This run uses the IHP SG13G2 PDK with a modified .lib file. The gates' delay, capacitance and power values were changed, so the results differ from those of the original IHP SG13G2. The other PDK files (.lef, .gds, wire RC) are unchanged.

File: src/rtl/fetch_unit.sv
// fetch_unit: instruction fetch stage holding the PC, driving icache requests and queueing {pc, inst} for decode
//
// Ports:
//   clk, rst_n                 clock, asynchronous active-low reset
//   icache_addr, icache_req    fetch address/request to icache (address frozen while in MISS)
//   icache_data, icache_valid  instruction and combinational hit flag from icache
//   redirect, redirect_pc      1-cycle restart pulse and target (low two bits dropped)
//   inst, inst_pc, inst_valid  FIFO head for decode (zeros when empty)
//   inst_ready                 decode accepts the head
// Optional: define FETCH_PERF_EN to add perf_fetch_cnt (pushes) and perf_miss_cnt (MISS cycles).
module fetch_unit #(
   parameter logic [31:0] RESET_PC   = 32'h0000_0000,
   parameter int          FIFO_DEPTH = 2
) (
   input  logic        clk,
   input  logic        rst_n,
   output logic [31:0] icache_addr,
   output logic        icache_req,
   input  logic [31:0] icache_data,
   input  logic        icache_valid,
   input  logic        redirect,
   input  logic [31:0] redirect_pc,
   output logic [31:0] inst,
   output logic [31:0] inst_pc,
   output logic        inst_valid,
   input  logic        inst_ready
`ifdef FETCH_PERF_EN
   ,
   output logic [31:0] perf_fetch_cnt,
   output logic [31:0] perf_miss_cnt
`endif
);
   localparam int AW = $clog2(FIFO_DEPTH);
   localparam int CW = AW + 1;
   localparam logic [1:0] BOOT = 2'd0;
   localparam logic [1:0] RUN  = 2'd1;
   localparam logic [1:0] MISS = 2'd2;
   localparam logic [31:0] RST_PC = RESET_PC & ~32'h3;

   logic [1:0]    state_q, state_d;
   logic [31:0]   pc_q, pc_d, miss_pc_q, miss_pc_d, pend_pc_q, pend_pc_d;
   logic          pend_v_q, pend_v_d;
   logic [63:0]   mem_q [FIFO_DEPTH];
   logic [63:0]   mem_d [FIFO_DEPTH];
   logic [AW-1:0] wr_q, wr_d, rd_q, rd_d;
   logic [CW-1:0] cnt_q, cnt_d;
   logic          full, empty, push, pop, flush;
   logic [31:0]   push_pc, tgt;

   assign full  = cnt_q == CW'(FIFO_DEPTH);
   assign empty = cnt_q == '0;
   assign tgt   = redirect_pc & ~32'h3;

   always_comb begin
      state_d   = state_q;
      pc_d      = pc_q;
      miss_pc_d = miss_pc_q;
      pend_v_d  = pend_v_q;
      pend_pc_d = pend_pc_q;
      push      = 1'b0;
      push_pc   = pc_q;
      flush     = 1'b0;
      case (state_q)
         BOOT: state_d = RUN;
         RUN: begin
            if (redirect) begin
               flush = 1'b1;
               pc_d  = tgt;
            end else if (!full) begin
               if (icache_valid) begin
                  push = 1'b1;
                  pc_d = pc_q + 32'd4;
               end else begin
                  miss_pc_d = pc_q;
                  state_d   = MISS;
               end
            end
         end
         MISS: begin
            // a redirect during a refill is parked until the fill completes; the latest one wins
            if (redirect) begin
               flush     = 1'b1;
               pend_v_d  = 1'b1;
               pend_pc_d = tgt;
            end
            if (icache_valid) begin
               state_d  = RUN;
               pend_v_d = 1'b0;
               if (redirect | pend_v_q)
                  pc_d = redirect ? tgt : pend_pc_q;
               else begin
                  push    = 1'b1;
                  push_pc = miss_pc_q;
                  pc_d    = miss_pc_q + 32'd4;
               end
            end
         end
         default: state_d = BOOT;
      endcase
      // flush wins over a same-cycle pop; push never coincides with flush
      pop   = !empty & inst_ready & !flush;
      wr_d  = flush ? '0 : wr_q + AW'(push);
      rd_d  = flush ? '0 : rd_q + AW'(pop);
      cnt_d = flush ? '0 : cnt_q + CW'(push) - CW'(pop);
      mem_d = mem_q;
      if (push) mem_d[wr_q] = {push_pc, icache_data};
   end

   always_ff @(posedge clk or negedge rst_n) begin
      if (!rst_n) begin
         state_q   <= BOOT;
         pc_q      <= RST_PC;
         miss_pc_q <= RST_PC;
         pend_v_q  <= 1'b0;
         pend_pc_q <= RST_PC;
         wr_q      <= '0;
         rd_q      <= '0;
         cnt_q     <= '0;
         mem_q     <= '{default: '0};
      end else begin
         state_q   <= state_d;
         pc_q      <= pc_d;
         miss_pc_q <= miss_pc_d;
         pend_v_q  <= pend_v_d;
         pend_pc_q <= pend_pc_d;
         wr_q      <= wr_d;
         rd_q      <= rd_d;
         cnt_q     <= cnt_d;
         mem_q     <= mem_d;
      end
   end

   assign icache_addr = (state_q == MISS) ? miss_pc_q : pc_q;
   assign icache_req  = (state_q == RUN) ? !full : (state_q == MISS);
   assign inst_valid  = !empty;
   assign inst        = empty ? 32'h0 : mem_q[rd_q][31:0];
   assign inst_pc     = empty ? 32'h0 : mem_q[rd_q][63:32];

`ifdef FETCH_PERF_EN
   logic [31:0] fetch_cnt_q, fetch_cnt_d, miss_cnt_q, miss_cnt_d;
   always_comb begin
      fetch_cnt_d = fetch_cnt_q + 32'(push);
      miss_cnt_d  = miss_cnt_q + 32'(state_q == MISS);
   end
   always_ff @(posedge clk or negedge rst_n) begin
      if (!rst_n) begin
         fetch_cnt_q <= '0;
         miss_cnt_q  <= '0;
      end else begin
         fetch_cnt_q <= fetch_cnt_d;
         miss_cnt_q  <= miss_cnt_d;
      end
   end
   assign perf_fetch_cnt = fetch_cnt_q;
   assign perf_miss_cnt  = miss_cnt_q;
`endif
endmodule

File: config.mk
export PLATFORM = ihp-sg13g2
export DESIGN_NAME = fetch_unit
export DESIGN_NICKNAME = d
export VERILOG_FILES = /design/src/rtl/fetch_unit.sv
export SDC_FILE = /design/constraint.sdc
export NUM_CORES = 1
export LEC_CHECK = 0
export ABC_AREA = 1
export ABC_CLOCK_PERIOD_IN_PS = 10350
export BUFFER_PORTS_ARGS = -buffer_cell sg13g2_buf_2
export CAP_MARGIN = 20
export CORE_MARGIN = 18
export CORE_UTILIZATION = 40
export CTS_BUF_LIST = sg13g2_buf_16
export CTS_CLUSTER_SIZE = 5
export DETAILED_ROUTE_END_ITERATION = 8
export LIB_FILES = /design/modified/sg13g2_stdcell_typ_1p20V_25C.lib
export PLACE_DENSITY_LB_ADDON = 0.2
export REMOVE_ABC_BUFFERS = 1
export SYNTH_ARGS = -nofsm -noshare
export SYNTH_HDL_FRONTEND = slang
export SYNTH_SLANG_ARGS = --single-unit
File: constraint.sdc
create_clock -name clk -period 10.35 [get_ports clk]
set_clock_uncertainty 0.1 [all_clocks]
set_input_delay 1.035 -clock clk [delete_from_list [all_inputs] [get_ports clk]]
set_output_delay 1.035 -clock clk [all_outputs]
set_load 0.02 [all_outputs]
File: ihp-sg13g2_excerpts/config.mk
# Excerpt of ihp-sg13g2/config.mk
# A value set with ?= is a default, which the design's own settings replace.
export DONT_USE_CELLS += \
sg13g2_lgcp_1 \
sg13g2_sighold \
sg13g2_slgcp_1 \
sg13g2_dfrbp_2
export IO_PLACER_V ?= Metal2
export IO_PLACER_H ?= Metal3
export CORE_MARGIN ?= 17.5
export PLACE_DENSITY ?= 0.65
export MIN_ROUTING_LAYER    ?= Metal2
export MAX_ROUTING_LAYER    ?= Metal5
File: ihp-sg13g2_excerpts/tech.lef
# Excerpt of ihp-sg13g2/lef/sg13g2_tech.lef
LAYER Metal1
  TYPE ROUTING ;
  DIRECTION HORIZONTAL ;
  PITCH 0.42 ;
  WIDTH 0.16 ;
END Metal1
LAYER Metal2
  TYPE ROUTING ;
  DIRECTION VERTICAL ;
  PITCH 0.48 ;
  WIDTH 0.20 ;
END Metal2
LAYER Metal3
  TYPE ROUTING ;
  DIRECTION HORIZONTAL ;
  PITCH 0.42 ;
  WIDTH 0.20 ;
END Metal3
LAYER Metal4
  TYPE ROUTING ;
  DIRECTION VERTICAL ;
  PITCH 0.48 ;
  WIDTH 0.20 ;
END Metal4
LAYER Metal5
  TYPE ROUTING ;
  DIRECTION HORIZONTAL ;
  PITCH 0.42 ;
  WIDTH 0.20 ;
END Metal5
# Excerpt of ihp-sg13g2/lef/sg13g2_stdcell.lef
SITE CoreSite
  CLASS CORE ;
  SIZE 0.48 BY 3.78 ;
END CoreSite
File: ihp-sg13g2_excerpts/setRC.tcl
# Excerpt of ihp-sg13g2/setRC.tcl
# kohm/um and pF/um, for estimates until the routed wires are extracted.
set_layer_rc -layer Metal2 -resistance 2.53519E-03 -capacitance 1.69121E-04
set_layer_rc -layer Metal3 -resistance 1.54329E-03 -capacitance 1.82832E-04
set_layer_rc -layer Metal4 -resistance 6.31424E-04 -capacitance 1.66454E-04
set_layer_rc -layer Metal5 -resistance 6.84051E-04 -capacitance 8.57431E-05
set_wire_rc -signal -resistance 2.07259E-03 -capacitance 1.73072E-04
set_wire_rc -clock -resistance 2.48603E-03 -capacitance 1.44812E-04
File: ihp-sg13g2_excerpts/modified/cells.lib
/* modified .lib (not the original values) */
/* Excerpt of the modified library that the flow read. It holds, for a selection of cell families,
   the type with the most total area after synthesis (run 1). It also covers part of the worst setup
   path after synthesis (run 1). Delay tables are given for some arcs of that path, cut to the rows
   and columns near its slews and loads. Where several tables fit an arc's edges, the slowest sets
   its delay; tables that set no delay on this path are left out. Further tables are examples, with
   their first few index points only. Other cells, attributes and tables are omitted. */
/* /design/modified/sg13g2_stdcell_typ_1p20V_25C.lib (modified) */
library (sg13g2_stdcell_typ_1p20V_25C) {
  delay_model : table_lookup;
  capacitive_load_unit (1,pf);
  leakage_power_unit : "1pW";
  time_unit : "1ns";
  voltage_unit : "1V";
  input_threshold_pct_fall : 50;
  input_threshold_pct_rise : 50;
  nom_voltage : 1.2;
  output_threshold_pct_fall : 50;
  output_threshold_pct_rise : 50;
  slew_lower_threshold_pct_fall : 20;
  slew_lower_threshold_pct_rise : 20;
  slew_upper_threshold_pct_fall : 80;
  slew_upper_threshold_pct_rise : 80;
  power_lut_template (POWER_7x7ds1) {
    variable_1 : input_transition_time;
    variable_2 : total_output_net_capacitance;
  }
  lu_table_template (TIMING_DELAY_7x7ds1) {
    variable_1 : input_net_transition;
    variable_2 : total_output_net_capacitance;
  }
  power_lut_template (passive_POWER_7x1ds1) {
    variable_1 : input_transition_time;
  }
  cell (sg13g2_a21oi_1) {
    area : 9.072;
    cell_leakage_power : 66.3967;
    pin (Y) {
      direction : "output";
      function : "!((A1*A2)+B1)";
      timing () {
        related_pin : "A1";
        timing_sense : negative_unate;
        timing_type : combinational;
        cell_rise (TIMING_DELAY_7x7ds1) {
          index_1 ("0.0186, 0.0966");
          index_2 ("0.001, 0.0234, 0.039");
          values ( \
            "0.0680198, 0.259119, 0.389667", \
            "0.105339, 0.306185, 0.437348" \
          );
        }
      }
    }
    pin (A1) {
      direction : "input";
      capacitance : 0.00286322;
    }
    pin (A2) {
      direction : "input";
      capacitance : 0.00289702;
    }
    pin (B1) {
      direction : "input";
      capacitance : 0.00273438;
    }
  }
  cell (sg13g2_and2_1) {
    area : 9.072;
    cell_leakage_power : 132.106;
    pin (X) {
      direction : "output";
      function : "(A*B)";
    }
    pin (A) {
      direction : "input";
      capacitance : 0.00282224;
    }
    pin (B) {
      direction : "input";
      capacitance : 0.00281509;
    }
  }
  cell (sg13g2_and3_2) {
    area : 12.7008;
    pin (X) {
      direction : "output";
      function : "(A*B*C)";
      timing () {
        related_pin : "A";
        timing_sense : positive_unate;
        timing_type : combinational;
        cell_rise (TIMING_DELAY_7x7ds1) {
          index_1 ("0.0186, 0.0966, 0.174");
          index_2 ("0.001, 0.0468");
          values ( \
            "0.135591, 0.242773", \
            "0.17749, 0.285479", \
            "0.21072, 0.3206" \
          );
        }
      }
    }
    pin (A) {
      direction : "input";
      capacitance : 0.00283545;
    }
    pin (B) {
      direction : "input";
      capacitance : 0.0028016;
    }
    pin (C) {
      direction : "input";
      capacitance : 0.0028059;
    }
  }
  cell (sg13g2_buf_1) {
    area : 7.2576;
    cell_leakage_power : 62.8807;
    pin (X) {
      direction : "output";
      function : "A";
    }
    pin (A) {
      direction : "input";
      capacitance : 0.00194652;
    }
  }
  cell (sg13g2_buf_16) {
    area : 45.36;
    pin (X) {
      direction : "output";
      function : "A";
      timing () {
        related_pin : "A";
        timing_sense : positive_unate;
        timing_type : combinational;
        cell_rise (TIMING_DELAY_7x7ds1) {
          index_1 ("0.0186, 0.0966, 0.174, 0.3294");
          index_2 ("0.001, 0.3744, 0.624");
          values ( \
            "0.0671635, 0.15593, 0.208804", \
            "0.112332, 0.202531, 0.255293", \
            "0.141631, 0.23425, 0.286777", \
            "0.184238, 0.281965, 0.33407" \
          );
        }
      }
    }
    pin (A) {
      direction : "input";
      capacitance : 0.0146629;
    }
  }
  cell (sg13g2_dfrbpq_1) {
    area : 48.9888;
    cell_leakage_power : 362.466;
    pin (Q) {
      direction : "output";
      function : "IQ";
      timing () {
        related_pin : "CLK";
        timing_sense : non_unate;
        timing_type : rising_edge;
        cell_rise (TIMING_DELAY_7x7ds1) {
          index_1 ("0.0186, 0.0966");
          index_2 ("0.001, 0.0234");
          values ( \
            "0.26573, 0.376645", \
            "0.329601, 0.441493" \
          );
        }
      }
    }
    pin (CLK) {
      direction : "input";
      capacitance : 0.0025758;
      internal_power () {
        rise_power (passive_POWER_7x1ds1) {
          index_1 ("0.0186, 0.0966");
          values ( \
            "0.00662808, 0.0063963" \
          );
        }
      }
    }
    pin (D) {
      direction : "input";
      capacitance : 0.00132025;
    }
    pin (RESET_B) {
      direction : "input";
      capacitance : 0.00473059;
    }
    ff (IQ,IQN) {
      clear : "RESET_B'";
      clocked_on : "CLK";
      next_state : "D";
    }
  }
  cell (sg13g2_inv_1) {
    area : 5.4432;
    cell_leakage_power : 41.5821;
    pin (Y) {
      direction : "output";
      function : "!(A)";
      timing () {
        related_pin : "A";
        timing_sense : negative_unate;
        timing_type : combinational;
        cell_rise (TIMING_DELAY_7x7ds1) {
          index_1 ("0.0186, 0.0966, 0.174");
          index_2 ("0.001, 0.0234");
          values ( \
            "0.0337261, 0.139231", \
            "0.0653268, 0.208902", \
            "0.0811133, 0.264089" \
          );
        }
      }
    }
    pin (A) {
      direction : "input";
      capacitance : 0.00326889;
    }
  }
  cell (sg13g2_mux2_1) {
    area : 18.144;
    cell_leakage_power : 204.461;
    pin (X) {
      direction : "output";
      function : "(!S*A0)+(S*A1)";
      timing () {
        related_pin : "A0";
        timing_sense : positive_unate;
        timing_type : combinational;
        cell_rise (TIMING_DELAY_7x7ds1) {
          index_1 ("0.0186, 0.0966");
          index_2 ("0.001, 0.0234");
          values ( \
            "0.0886492, 0.167891", \
            "0.128499, 0.208114" \
          );
        }
      }
    }
    pin (A0) {
      direction : "input";
      capacitance : 0.00233566;
    }
    pin (A1) {
      direction : "input";
      capacitance : 0.00242307;
    }
    pin (S) {
      direction : "input";
      capacitance : 0.00424226;
    }
  }
  cell (sg13g2_nand2_1) {
    area : 7.2576;
    cell_leakage_power : 47.9349;
    pin (Y) {
      direction : "output";
      function : "!(A*B)";
      timing () {
        related_pin : "A";
        timing_sense : negative_unate;
        timing_type : combinational;
        cell_rise (TIMING_DELAY_7x7ds1) {
          index_1 ("0.0186, 0.0966, 0.174, 0.3294");
          index_2 ("0.001, 0.0234, 0.039");
          values ( \
            "0.0343042, 0.131159, 0.196445", \
            "0.0659955, 0.195565, 0.263179", \
            "0.0818107, 0.246595, 0.322285", \
            "0.101676, 0.325684, 0.420712" \
          );
        }
      }
      internal_power () {
        related_pin : "B";
        rise_power (POWER_7x7ds1) {
          index_1 ("0.0186, 0.0966");
          index_2 ("0.001, 0.0234, 0.039");
          values ( \
            "0.00126598, 0.00136173, 0.00134571", \
            "0.00116697, 0.00127338, 0.00127676" \
          );
        }
      }
    }
    pin (A) {
      direction : "input";
      capacitance : 0.00366513;
    }
    pin (B) {
      direction : "input";
      capacitance : 0.00378221;
    }
  }
  cell (sg13g2_nor2_1) {
    area : 7.2576;
    cell_leakage_power : 96.1913;
    pin (Y) {
      direction : "output";
      function : "!(A+B)";
    }
    pin (A) {
      direction : "input";
      capacitance : 0.00264539;
    }
    pin (B) {
      direction : "input";
      capacitance : 0.00253958;
    }
  }
  cell (sg13g2_nor2_2) {
    area : 10.8864;
    pin (Y) {
      direction : "output";
      function : "!(A+B)";
      timing () {
        related_pin : "B";
        timing_sense : negative_unate;
        timing_type : combinational;
        cell_rise (TIMING_DELAY_7x7ds1) {
          index_1 ("0.0966, 0.174, 0.3294, 0.6408");
          index_2 ("0.001, 0.0234");
          values ( \
            "0.102138, 0.263819", \
            "0.123049, 0.319994", \
            "0.152049, 0.405894", \
            "0.190124, 0.52771" \
          );
        }
      }
    }
    pin (A) {
      direction : "input";
      capacitance : 0.00504889;
    }
    pin (B) {
      direction : "input";
      capacitance : 0.00487576;
    }
  }
  cell (sg13g2_o21ai_1) {
    area : 9.072;
    cell_leakage_power : 83.5824;
    pin (Y) {
      direction : "output";
      function : "!((A1+A2)*B1)";
      timing () {
        related_pin : "A2";
        timing_sense : negative_unate;
        timing_type : combinational;
        cell_rise (TIMING_DELAY_7x7ds1) {
          index_1 ("0.0186, 0.0966");
          index_2 ("0.001, 0.0234, 0.039");
          values ( \
            "0.0713502, 0.263964, 0.394958", \
            "0.107235, 0.30743, 0.438854" \
          );
        }
      }
      internal_power () {
        related_pin : "B1";
        rise_power (POWER_7x7ds1) {
          index_1 ("0.0186, 0.0966, 0.174");
          index_2 ("0.001, 0.0234");
          values ( \
            "0.00172614, 0.00224959", \
            "0.00156982, 0.00200902", \
            "0.00172095, 0.00186158" \
          );
        }
      }
    }
    pin (A1) {
      direction : "input";
      capacitance : 0.00421444;
    }
    pin (A2) {
      direction : "input";
      capacitance : 0.00417575;
    }
    pin (B1) {
      direction : "input";
      capacitance : 0.00401204;
    }
  }
  cell (sg13g2_xnor2_1) {
    area : 14.5152;
    cell_leakage_power : 149.971;
    pin (Y) {
      direction : "output";
      function : "!(A^B)";
      timing () {
        related_pin : "B";
        timing_sense : positive_unate;
        timing_type : combinational;
        when : "A";
        cell_fall (TIMING_DELAY_7x7ds1) {
          index_1 ("0.174, 0.3294");
          index_2 ("0.001, 0.0234");
          values ( \
            "0.167162, 0.294221", \
            "0.207104, 0.337699" \
          );
        }
      }
    }
    pin (A) {
      direction : "input";
      capacitance : 0.00539692;
    }
    pin (B) {
      direction : "input";
      capacitance : 0.00488478;
    }
  }
}
(results with the modified .lib)
Word-level counts from Yosys, hierarchy flattened
Cells that the tools add are included. W data, S select, Z words.

Add/sub/neg operators: 6. $mul: 0. Divide/modulo/power cells: 0. Magnitude comparators: 3. Eq/ne operators: 9. Shifts and indexed selects: 0. Mux-type cells: 38. Bitwise operators: 8. Reductions and logical operators: 13.

Operator list (count): $mux W32 (12); $mux W64 (4); $bwmux W128 (1); $add A32 B3 Y32 const B (2); $demux W64 S1 (1); $pmux W32 S2 (1); $mux W1 (12); $reduce_and A4 Y1 (3); $mux W2 (5); $ne A2 B2 Y1 const B (4); $ne A3 B3 Y1 const B (2); $pmux W2 S3 (1); $eq A2 B2 Y1 const B (2); $ge A2 B2 Y1 const B (2); $logic_not A2 Y1 (2); $not A1 Y2 (2); $reduce_bool A2 Y1 (2); $logic_not A1 Y1 (3); $not A1 Y1 (3); $add A1 B1 Y1 (2); $add A2 B1 Y2 (1); $and A1 B1 Y1 (2); $eq A2 B1 Y1 const B (1); $lt A2 B1 Y1 const B (1); 6 further kinds (6).

Register bits after elaboration: 231. Bits in latches: 0. Memory bits (writable): 0. Bits in read-only memories: 0. Input bits: 69. Output and inout bits: 98. Memories: 0.

Depth between registers and ports, before layout
Gate-level depths: netlist (run 1).

Depth after elaboration: 7. Mapped depth: 18. Mapped depth without buffers: 17.

Worst setup path after synthesis (run 1)
No wires, ideal clock.

Path kind: register -> register. Start point: reg pc_q[2]. End point: reg pc_q[27]. Arrival: 4.293 ns. Required time: 10.036 ns. Slack: 5.743 ns. Stages on the path, launching flop included: 18. Path buffers: 1. Clock period less this slack: 4.607 ns. Cell sequence: dfrbpq_1 > buf_16 > and3_2 > nand4_1 > nor2_2 > nand4_1 > nor2_2 > nand4_1 > nor2_2 > nand4_1 > nor2_2 > nand4_1 > nor2_2 > nand3_1 > xnor2_1 > o21ai_1 > nand3_1 > nand2_1.

Cells in the longest elaborated chain, start to end: 5.

Ends and longest elaborated chain: start, declared (line 41) `logic [31:0] pc_q, pc_d, miss_pc_q, miss_pc_d, pend_pc_q, pend_pc_d;`; start signal, assigned (line 122) `pc_q <= pc_d;`; $add A32 B3 Y32 (line 72) `pc_d = pc_q + 32'd4;`; $mux W32 (line 70) `if (icache_valid) begin`; $mux W32 (line 69) `end else if (!full) begin`; $mux W32 (line 66) `if (redirect) begin`; $pmux W32 S2 (line 63) `case (state_q)`.

No other way between the ends. The select of a mux whose other input is x is not followed. A chain may end at the register's enable or synchronous reset.

Worst setup path in the final report (run 1)
Start point: reg miss_pc_q[2]. End point: reg pc_q[29].

Cells in the longest elaborated chain, start to end: 4.

Ends and longest elaborated chain: start, declared (line 41); start signal, assigned (line 123) `miss_pc_q <= miss_pc_d;`; $add A32 B3 Y32 (line 94) `pc_d = miss_pc_q + 32'd4;`; $mux W32 (line 89) `if (redirect | pend_v_q)`; $mux W32 (line 86) `if (icache_valid) begin`; $pmux W32 S2 (line 63).

No other way between the ends. The select of a mux whose other input is x is not followed.

The excerpt's cells in the synthesized netlist (run 1)
Instances and area: dfrbpq_1 (count 231, area of all instances 11316.4 um^2); o21ai_1 (count 307, area of all instances 2785.1 um^2); nand2_1 (count 249, area of all instances 1807.1 um^2); a21oi_1 (count 156, area of all instances 1415.2 um^2); inv_1 (count 188, area of all instances 1023.3 um^2); mux2_1 (count 50, area of all instances 907.2 um^2); buf_1 (count 120, area of all instances 870.9 um^2); nor2_1 (count 81, area of all instances 587.9 um^2); xnor2_1 (count 24, area of all instances 348.4 um^2); nor2_2 (count 6, area of all instances 65.3 um^2); buf_16 (count 1, area of all instances 45.4 um^2); and2_1 (count 4, area of all instances 36.3 um^2); and3_2 (count 1, area of all instances 12.7 um^2); other types (13) (count 114, area of all instances 1213.6 um^2); total (count 1532, area of all instances 22434.9 um^2).

Slew, load and delay along the worst setup path after synthesis (run 1)
No wires, ideal clock.

Path kind: register -> register. Launch clock arrival: 0.0000 ns.

Arcs: dfrbpq_1 (arc CLK -> Q, edge in and out rise -> rise, input slew 0.0000 ns, fanout 1, output load 0.0149 pF, cell delay 0.3192 ns, arrival at the output 0.3192 ns); buf_16 (arc A -> X, edge in and out rise -> rise, input slew 0.1199 ns, fanout 6, output load 0.0214 pF, cell delay 0.1261 ns, arrival at the output 0.4453 ns); and3_2 (arc A -> X, edge in and out rise -> rise, input slew 0.0291 ns, fanout 3, output load 0.0119 pF, cell delay 0.1668 ns, arrival at the output 0.6121 ns); nand4_1 (arc A -> Y, edge in and out rise -> fall, input slew 0.0625 ns, fanout 2, output load 0.0096 pF, cell delay 0.2148 ns, arrival at the output 0.8270 ns); nor2_2 (arc B -> Y, edge in and out fall -> rise, input slew 0.2217 ns, fanout 2, output load 0.0070 pF, cell delay 0.1895 ns, arrival at the output 1.0165 ns); nand4_1 (arc A -> Y, edge in and out rise -> fall, input slew 0.1582 ns, fanout 3, output load 0.0120 pF, cell delay 0.2946 ns, arrival at the output 1.3111 ns); nor2_2 (arc B -> Y, edge in and out fall -> rise, input slew 0.2721 ns, fanout 3, output load 0.0107 pF, cell delay 0.2425 ns, arrival at the output 1.5536 ns); nand4_1 (arc A -> Y, edge in and out rise -> fall, input slew 0.2049 ns, fanout 3, output load 0.0120 pF, cell delay 0.3152 ns, arrival at the output 1.8688 ns); nor2_2 (arc B -> Y, edge in and out fall -> rise, input slew 0.2830 ns, fanout 3, output load 0.0119 pF, cell delay 0.2589 ns, arrival at the output 2.1276 ns); nand4_1 (arc A -> Y, edge in and out rise -> fall, input slew 0.2188 ns, fanout 3, output load 0.0120 pF, cell delay 0.3212 ns, arrival at the output 2.4488 ns); nor2_2 (arc B -> Y, edge in and out fall -> rise, input slew 0.2868 ns, fanout 6, output load 0.0203 pF, cell delay 0.3489 ns, arrival at the output 2.7978 ns); nand4_1 (arc A -> Y, edge in and out rise -> fall, input slew 0.2935 ns, fanout 3, output load 0.0120 pF, cell delay 0.3532 ns, arrival at the output 3.1510 ns); nor2_2 (arc B -> Y, edge in and out fall -> rise, input slew 0.3065 ns, fanout 5, output load 0.0166 pF, cell delay 0.3187 ns, arrival at the output 3.4696 ns); nand3_1 (arc A -> Y, edge in and out rise -> fall, input slew 0.2688 ns, fanout 3, output load 0.0125 pF, cell delay 0.2964 ns, arrival at the output 3.7660 ns); xnor2_1 (arc B -> Y, edge in and out fall -> fall, input slew 0.2457 ns, fanout 1, output load 0.0039 pF, cell delay 0.2025 ns, arrival at the output 3.9685 ns); o21ai_1 (arc A2 -> Y, edge in and out fall -> rise, input slew 0.0804 ns, fanout 1, output load 0.0037 pF, cell delay 0.1238 ns, arrival at the output 4.0923 ns); nand3_1 (arc A -> Y, edge in and out rise -> fall, input slew 0.0996 ns, fanout 1, output load 0.0036 pF, cell delay 0.1319 ns, arrival at the output 4.2242 ns); nand2_1 (arc A -> Y, edge in and out fall -> rise, input slew 0.1029 ns, fanout 1, output load 0.0013 pF, cell delay 0.0691 ns, arrival at the output 4.2933 ns).

Arrival: 4.2933 ns. Required time: 10.0358 ns. Slack: 5.7426 ns.

(results with the modified .lib)
==> impl_metrics.py, run 1 <==
metrics = {
    "route": {
        "drt_iter0_markers": 447,
        "wl_per_cell_um": 27.24,
        "drtAntennaViolNets": 0,
        "vias_per_cell": 6.074,
        "dr_total_vias": 11031,
        "postRouteWirelength_um": 49460,
        "firstDrtPassIters": 4,
        "route.detailed.drc": 0,
    },
    "critical_path": {
        "crit_path_end": "pc_q[29]",
        "required_ns": 10.34,
        "rr_endpoint": "pc_q[29]",
        "path_class": "flip-flop to flip-flop",
        "cp-start-kind": "flip-flop",
        "r2r_start": "miss_pc_q[2]",
        "arrival_ns": 6.11,
        "r2r_slack_ns": 4.23,
        "critPathLaunch": "miss_pc_q[2]",
        "end_kind": "flip-flop",
        "r2r_cells": 17,
        "cp_max_fo": 6,
    },
    "power_and_ir_drop": {
        "leakagePower_nw": 2005,
        "ir_worst_vdd_mv": 2.633,
        "powerDensity_mw_per_mm2": 127.4,
    },
    "clocking": {
        "cts_made_buffers": 56,
        "cts_resized": 0,
        "clockBufferDepth": 3,
        "cts_setup_buffers": 0,
        "clock_latency_ns": 0.32,
        "clkTransAtPathRegs_ns": 0.03,
        "cts_tree": "done",
        "root_buffer": "buf_16",
        "numClockSinks": 231,
        "ctsHtreeMaxLevel": 3,
        "ctsHoldBuffers": 0,
    },
    "layout": {
        "nFillCells": 3315,
        "regArea_mm2": 0.01132,
        "layout-drive-gt1-share": 0.1283,
        "final_util": 0.4863,
        "mostFrequentLayoutCell": "o21ai_1",
        "area_growth_pct": 19.96,
        "finalInstanceArea_mm2": 0.02691,
        "multi_input_comb_area_mm2": 0.009137,
        "nNetsFinal": 1884,
        "num_antenna_cells": 0,
        "most-common-layout-cells": "307 x o21ai_1, 249 x nand2_1, 231 x dfrbpq_1",
    },
    "synthesis": {
        "ys_seq_area_frac": 0.5044,
        "ys.warnings.count": 1,
        "synth_cell_types": 26,
        "synth_cells": 1532,
        "synth_area_mm2": 0.02244,
        "ys_seq_elements": 231,
        "ys.flop_type": "dfrbpq_1",
        "syn_avg_cell_area_um2": 14.64,
    },
    "die": {
        "fp.dieW_um": 272.8,
        "core_mm2": 0.05535,
        "taps": 0,
        "die-area_mm2": 0.07444,
        "die_height_um": 272.8,
        "io_pins": 167,
        "fp-row-count": 62,
        "start_util": 0.4054,
    },
    "run": {
        "drv_cap": 0,
    },
    "sta": {
        "worst_pin_slew_ns": 0.7395,
        "drv_slew": 0,
        "fin_ws_ns": 4.226,
        "hold_violations": 0,
        "fin_crit_sh": 0.5917,
        "slew_headroom": 0.7051,
        "min_period_ns": 6.124,
        "clock.fmax_mhz": 163.3,
        "rsz0062_at_grt": "no",
        "setup_violations": 0,
        "fanout_violations": 0,
    },
    "global_routing": {
        "antenna_found_initial": 0,
        "grt_max_degree": 9,
        "grt_overflow": 0,
        "grt_pass1_wl_um": 76370,
        "track_usage": 0.08625,
        "first_global_vias": 11512,
    },
    "place": {
        "gp_congestion": 0.4884,
        "placed_cell_area_mm2": 0.02431,
        "dp_hpwl_um": 38560,
        "place.port_buffers": 164,
        "post-place-ws_ns": 4.307,
    },
    "hold_path": {
        "hp-class": "flip-flop to flip-flop",
    },
    "run_status": {
        "outcome": "complete, no violations",
    },
}
## routing by layer
layer | global-route usage | routed length (um) | vias to the layer above
Metal2 | 0.2067 | 25700 | 5069
Metal3 | 0.1440 | 22890 | 146
Metal5 | 0 | 24 | -
Metal4 | 0 | 840 | 2
Metal1 | - | - | 5814
## cell families after synthesis
logic type,count (synthesis),share of synthesized area
buffers and inverters,313,0.08831
AND/OR/NAND/NOR,429,0.1507
flip-flops,231,0.5044
XOR/XNOR,24,0.01553
multiplexers,50,0.04044
AO/OA/AOI/OAI,485,0.2006
## Yosys cell counts (2+ instances only)
cell type	number	area [um2]
o21ai_1	307	2785
a21oi_1	156	1415
buf_2	3	27.22
nor2_1	81	587.9
nand3_1	43	390.1
mux2_1	50	907.2
nor2_2	6	65.32
nand3b_1	4	50.80
xnor2_1	24	348.4
nand2b_1	10	90.72
and3_1	2	25.40
nand2_1	249	1807
a221oi_1	17	246.8
a22oi_1	5	54.24
nand4_1	19	206.8
and2_1	4	36.29
dfrbpq_1	231	11320
nor2b_2	4	50.80
nor2b_1	4	36.29
buf_1	120	870.9
inv_1	188	1023
## report_power, final
| group | total, mW | switching, mW | internal (mW) |
|---|---|---|---|
| clock | 1.07 | 0.303 | 0.765 |
| sequential | 1.21 | 0.167 | 1.05 |
| combinational | 1.14 | 0.769 | 0.375 |
| total | 3.43 | 1.24 | 2.19 |
## sequential cells by signal, indices dropped and copies added (netlist names)
register / flops
cnt_q: 2
pend_v_q: 1
state_q: 2
mem_q: 128
pc_q: 32
wr_q: 1
pend_pc_q: 32
rd_q: 1
miss_pc_q: 32
## per-stage QoR
| step | power (mW) | instances | hold slack (ns) | setup TNS [ns] |
|---|---|---|---|---|
| floorplan | 1.997 | 1407 | 0.3592 | -178.18 |
| global placement | 2.351 | 1757 | 0.3720 | 0 |
| detailed placement | 2.375 | 1757 | 0.3770 | 0 |
| CTS | 3.455 | 1816 | 0.3898 | 0 |
| global route | 3.656 | 1816 | 0.3994 | 0 |
| finish | 3.428 | 1816 | 0.3905 | 0 |
## worst max-delay path: stages (launching register included)
cell and delay (ns):
dfrbpq_1 0.42, and3_1 0.26, nand4_1 0.45, nor2b_2 0.28
nand4_1 0.61, nor2b_2 0.31, nand4_1 0.42, nor2b_2 0.30
nand4_1 0.52, nor2b_2 0.43, nand2_1 0.25, nor2_2 0.29
nand4_1 0.50, inv_1 0.19, a21oi_1 0.17, o21ai_1 0.15
nand2_1 0.12, o21ai_1 0.13
## how the worst min path moves through the flow
| stage | start | endpoint | slack (ns) | depth (start not counted) |
|---|---|---|---|---|
| 2_1_floorplan | pend_pc_q[12] | pend_pc_q[12] | 0.36 | 1 |
| 3_3_place_gp | pend_pc_q[15] | pend_pc_q[15] | 0.37 | 1 |
| 3_5_place_dp | pend_pc_q[15] | pend_pc_q[15] | 0.38 | 1 |
| 4_1_cts | pend_pc_q[21] | pend_pc_q[21] | 0.39 | 1 |
| 5_1_grt | pend_pc_q[19] | pend_pc_q[19] | 0.40 | 1 |
| 6_report | pend_pc_q[24] | pend_pc_q[24] | 0.39 | 1 |
## layout make-up
class                   instances  area share
clock buffers                  57     0.09607
clock inverters                 2   0.0004719
inverters                     188     0.03802
multi-input cells             988      0.3395
flip-flops and latches        231      0.4205
repair buffers                350      0.1054
No activity file was read; power rests on OpenSTA's default activity.
==> run 2, diff against run 1 <==
Settings changed: ABC_CLOCK_PERIOD_IN_PS 10350 to 5300.
Clock period 10.35 ns to 5.3 ns, I/O delays scaled along.
(results with the modified .lib)
==> run 2 against run 1 <==
  * Sequential cell count unchanged
  * Die area is the same
  * Non-clock buffer count rose by 11
  * Register-to-register slack worse by 3.7 ns
  * Cell area is 0.32% higher
  * Global-route usage hardly changed
  * Core utilization up 0.15 points
==> impl_metrics.py, run 2 (same netlist as run 1, synthesis figures left out) <==
metrics = {
    "place": {
        "place.port_buffers": 164,
        "placed_cells": 1765,
        "post-place-ws_ns": 0.3814,
        "gp_congestion": 0.4867,
        "placed_cell_area_mm2": 0.02438,
        "dp_hpwl_um": 38720,
    },
    "clocking": {
        "cts_made_buffers": 56,
        "ctsHtreeMaxLevel": 3,
        "clock_latency_ns": 0.32,
        "cts_setup_buffers": 0,
        "clkTransAtPathRegs_ns": 0.02,
        "numClockSinks": 231,
        "ctsHoldBuffers": 0,
        "cts_tree": "done",
        "root_buffer": "buf_16",
        "cts_resized": 0,
        "clockBufferDepth": 3,
    },
    "route": {
        "route.detailed.drc": 0,
        "wl_metal4_um": 558,
        "postRouteWirelength_um": 49380,
        "wl_metal2_um": 25870,
        "drtAntennaViolNets": 0,
        "wl_metal3_um": 22950,
        "dr_total_vias": 11016,
        "firstDrtPassIters": 4,
        "wl_per_cell_um": 27.03,
        "vias_per_cell": 6.030,
        "drt_iter0_markers": 436,
    },
    "sta": {
        "slew_headroom": 0.6482,
        "fin_crit_sh": 0.9099,
        "fin_ws_ns": 0.4776,
        "min_period_ns": 4.822,
        "tns_ns": 0,
        "hold_violations": 0,
        "worst_pin_slew_ns": 0.8820,
        "holdWs_ns": 0.3723,
        "fanout_violations": 0,
        "rsz0062_at_grt": "no",
        "clock.fmax_mhz": 207.4,
        "drv_slew": 0,
        "setup_violations": 0,
    },
    "layout": {
        "most-common-layout-cells": "307 x o21ai_1, 249 x nand2_1, 231 x dfrbpq_1",
        "largest_reg_flops": 128,
        "nNetsFinal": 1895,
        "finalInstanceArea_mm2": 0.02700,
        "area_growth_pct": 20.34,
        "final_util": 0.4878,
        "mostFrequentLayoutCell": "o21ai_1",
        "num_antenna_cells": 0,
        "layout-drive-gt1-share": 0.1292,
        "fin_cells": 1827,
        "regMostFlops": "mem_q",
    },
    "critical_path": {
        "required_ns": 5.30,
        "cp-start-kind": "flip-flop",
        "critical_path_depth": 17,
        "path_class": "flip-flop to flip-flop",
        "r2r_start": "pc_q[2]",
        "cp_max_fo": 6,
        "cp_top_family": "simple AND/OR/NAND/NOR gates",
        "critPathLaunch": "pc_q[2]",
        "crit_path_end": "pc_q[27]",
        "crit_chain": "and3_2, nand4_1, nor2_2, nand4_1, nor2_2, nand4_1, buf_1, nor2_2, nand4_1, nor2_2, nand4_1, nor2_2, nand3_1, xnor2_1, o21ai_1, nand3_1, nand2_1",
        "rr_endpoint": "pc_q[27]",
        "r2r_slack_ns": 0.48,
        "r2r_cells": 17,
        "cpMaxStageDelayCell": "dfrbpq_1",
        "cpPeakStageDelay_ns": 0.40,
        "cp.buffers_inverters": 1,
        "end_kind": "flip-flop",
        "arrival_ns": 4.82,
    },
    "global_routing": {
        "grt_pass1_wl_um": 75810,
        "antenna_found_initial": 0,
        "grt_overflow": 0,
        "track_usage": 0.08578,
        "first_global_vias": 11273,
        "grt_max_degree": 9,
    },
    "run": {
        "drv_cap": 0,
    },
    "die": {
        "fp.dieW_um": 272.8,
        "die_height_um": 272.8,
        "io_pins": 167,
        "core_mm2": 0.05535,
        "fp-row-count": 62,
        "start_util": 0.4054,
        "die-area_mm2": 0.07444,
        "taps": 0,
    },
    "run_status": {
        "outcome": "complete, no violations",
    },
    "hold_path": {
        "worstHoldStart": "redirect_pc[2]",
        "hp-class": "primary input to flip-flop",
    },
    "power_and_ir_drop": {
        "power_mw": 6.702,
        "powerDensity_mw_per_mm2": 248.2,
        "ir_worst_vdd_mv": 4.520,
        "leakagePower_nw": 2001,
    },
}
[run 2: changes by cell type in the layout (fill, tap and decap cells not counted), sizes merged]
cell / change
buf: +11
[run 2: metal layers]
metal | track usage | part of all wire
Metal4 | 0 | 0.011
Metal5 | 0 | 0
Metal3 | 0.1449 | 0.46
Metal2 | 0.2035 | 0.52
[run 2: worst min path at each step]
stage	cells past startpoint	end
floorplan	1	pend_pc_q[12]
global placement	1	pend_pc_q[22]
detailed placement	1	pend_pc_q[21]
CTS	2	pend_pc_q[2]
global route	2	pend_pc_q[2]
finish	2	pend_pc_q[2]
[run 2: cell type report]
cell class | count | area, um2
Inverter | 188 | 1023
Clock buffer | 57 | 2586
Multi-Input combinational cell | 988 | 9137
Clock inverter | 2 | 12.70
Sequential cell | 231 | 11320
Timing Repair Buffer | 361 | 2923
Fill cell | 3293 | 28350
[run 2: worst reg2reg max path: stages (launching register included)]
cell      delay (ns)
dfrbpq_1        0.40
and3_2          0.26
nand4_1         0.28
nor2_2          0.26
nand4_1         0.36
nor2_2          0.31
nand4_1         0.21
buf_1           0.17
nor2_2          0.18
nand4_1         0.30
nor2_2          0.25
nand4_1         0.37
nor2_2          0.24
nand3_1         0.32
xnor2_1         0.22
o21ai_1         0.15
nand3_1         0.17
nand2_1         0.08
[run 2: power by group]
group	switching (mW)	total [mW]	internal, mW
clock network	0.601	2.10	1.49
registers	0.326	2.37	2.04
logic	1.50	2.24	0.732
total	2.43	6.70	4.27
==> run 3, diff against run 2 <==
Settings changed: RECOVER_POWER set to 100.
(results with the modified .lib)
==> run 3 against run 2 <==
  * Sequential power about the same
  * Largest power group unchanged
  * Highest routed layer is now Metal5
  * Non-clock buffer count unchanged
  * Combinational power down 4%
  * Final cell count unchanged
  * First-iteration DRC count down 8.3%
==> impl_metrics.py, run 3 (same netlist as run 1, synthesis figures left out) <==
metrics = {
    "die": {
        "core_mm2": 0.05535,
        "die-area_mm2": 0.07444,
        "die_height_um": 272.8,
        "fp.dieW_um": 272.8,
        "fp-row-count": 62,
        "taps": 0,
        "start_util": 0.4054,
        "io_pins": 167,
    },
    "place": {
        "gp_congestion": 0.4867,
        "place.port_buffers": 164,
        "post-place-ws_ns": 0.3814,
        "dp_hpwl_um": 38720,
        "placed_cell_area_mm2": 0.02438,
    },
    "clocking": {
        "ctsHtreeMaxLevel": 3,
        "clockBufferDepth": 3,
        "clkTransAtPathRegs_ns": 0.02,
        "cts_made_buffers": 56,
        "numClockSinks": 231,
        "clock_latency_ns": 0.32,
        "cts_tree": "done",
        "cts_resized": 0,
        "root_buffer": "buf_16",
    },
    "power_and_ir_drop": {
        "swShare": 0.3665,
        "powerDensity_mw_per_mm2": 246.6,
        "p_switching_mw": 2.423,
        "pwr-share-comb": 0.325,
        "p_int_mw": 4.186,
        "leakagePower_nw": 2006,
        "seqPwrFrac": 0.358,
        "p_clk_frac": 0.316,
        "ir_worst_vdd_mv": 4.502,
    },
    "layout": {
        "final_util": 0.4844,
        "nNetsFinal": 1895,
        "regMostFlops": "mem_q",
        "nFillCells": 3334,
        "mostFrequentLayoutCell": "o21ai_1",
        "area_growth_pct": 19.51,
        "layout-drive-gt1-share": 0.07334,
        "largest_reg_flops": 128,
        "finalInstanceArea_mm2": 0.02681,
        "most-common-layout-cells": "307 x o21ai_1, 295 x buf_1, 249 x nand2_1",
        "num_antenna_cells": 0,
    },
    "sta": {
        "worst_pin_slew_ns": 0.8883,
        "fin_crit_sh": 0.9148,
        "min_period_ns": 4.848,
        "fin_ws_ns": 0.4517,
        "clock.fmax_mhz": 206.3,
        "slew_headroom": 0.6457,
        "hold_violations": 0,
        "setup_violations": 0,
        "rsz0062_at_grt": "no",
        "holdWs_ns": 0.3740,
        "fanout_violations": 0,
        "tns_ns": 0,
        "drv_slew": 0,
    },
    "critical_path": {
        "cp_top_family": "simple AND/OR/NAND/NOR gates",
        "cp_max_fo": 6,
        "required_ns": 5.30,
        "cpPeakStageDelay_ns": 0.40,
        "arrival_ns": 4.84,
        "crit_chain": "and3_2, nand4_1, nor2_2, nand4_1, nor2_2, nand4_1, buf_1, nor2_2, nand4_1, nor2_2, nand4_1, nor2_2, nand3_1, xnor2_1, o21ai_1, nand3_1, nand2_1",
        "end_kind": "flip-flop",
        "path_class": "flip-flop to flip-flop",
        "cpMaxStageDelayCell": "dfrbpq_1",
        "cp.buffers_inverters": 1,
        "cp-start-kind": "flip-flop",
    },
    "run": {
        "drv_cap": 0,
    },
    "global_routing": {
        "first_global_vias": 11273,
        "track_usage": 0.08578,
        "grt_max_degree": 9,
        "grt_overflow": 0,
        "grt_pass1_wl_um": 75810,
        "antenna_found_initial": 0,
    },
    "run_status": {
        "outcome": "complete, no violations",
    },
    "route": {
        "route.detailed.drc": 0,
        "drt_iter0_markers": 400,
        "drtAntennaViolNets": 0,
        "postRouteWirelength_um": 49310,
        "wl_per_cell_um": 26.99,
        "dr_total_vias": 11009,
        "vias_per_cell": 6.026,
        "firstDrtPassIters": 4,
    },
    "hold_path": {
        "hp-class": "primary input to flip-flop",
    },
}
## run 3: cell count changes in the layout (fill, tap and decap cells not counted)
| cell | delta |
|---|---|
| nor2b_1 | +1 |
| buf_2 | -101 |
| nor2b_2 | -1 |
| buf_1 | +101 |
## run 3: what timing repair did
item | in CTS | in global routing
endpoints found under the setup margin | 0 | 5
setup buffers | 0 | 3
hold buffers | 0 | 0
## run 3: worst paths after layout
check	start	to	slack (ns)	depth (start not counted)
max	pc_q[2]	pc_q[27]	0.45	17
min	redirect_pc[2]	pend_pc_q[2]	0.37	2
max reg2reg	pc_q[2]	pc_q[27]	0.45	17
min reg2reg	pend_pc_q[19]	pend_pc_q[19]	0.39	1
max in group asynchronous	rst_n	mem_q[41]	3.22	6
min in group asynchronous	rst_n	miss_pc_q[25]	0.70	2
## run 3: power by group through the flow
stage,Combinational (mW),Sequential (mW),Clock [mW]
after floorplan,1.61,2.29,0
after global placement,2.23,2.36,0
after detailed placement,2.26,2.38,0
after CTS,2.27,2.37,2.11
after global routing,2.44,2.43,2.18
final,2.15,2.37,2.09
## run 3: area by class of cell
class | count | area (um2) | share of cell area
inverters | 188 | 1023 | 0.03817
clock buffers | 57 | 2586 | 0.09643
flip-flops and latches | 231 | 11320 | 0.4221
repair buffers | 361 | 2740 | 0.1022
multi-input cells | 988 | 9134 | 0.3407
clock inverters | 2 | 12.70 | 0.0004737
## run 3: worst register-to-register path, stage delays in order (launching register included)
cell and delay [ns]:
dfrbpq_1 0.40, and3_2 0.26, nand4_1 0.28, nor2_2 0.27, nand4_1 0.36, nor2_2 0.31
nand4_1 0.21, buf_1 0.17, nor2_2 0.18, nand4_1 0.29, nor2_2 0.26, nand4_1 0.37
nor2_2 0.24, nand3_1 0.32, xnor2_1 0.22, o21ai_1 0.15, nand3_1 0.17, nand2_1 0.08
## run 3: per-layer routing
layer / wire (um) / vias up / global-route usage
Metal5: 42 / - / 0
Metal4: 514 / 8 / 0
Metal3: 22800 / 124 / 0.1449
Metal2: 25950 / 5042 / 0.2035
Metal1: - / 5835 / -
## run 3: per-stage QoR
stage / power, mW / std cells
floorplan: 3.900 / 1407
detailed placement: 4.638 / 1765
CTS: 6.752 / 1824
global route: 7.050 / 1827
finish: 6.612 / 1827
global placement: 4.598 / 1765
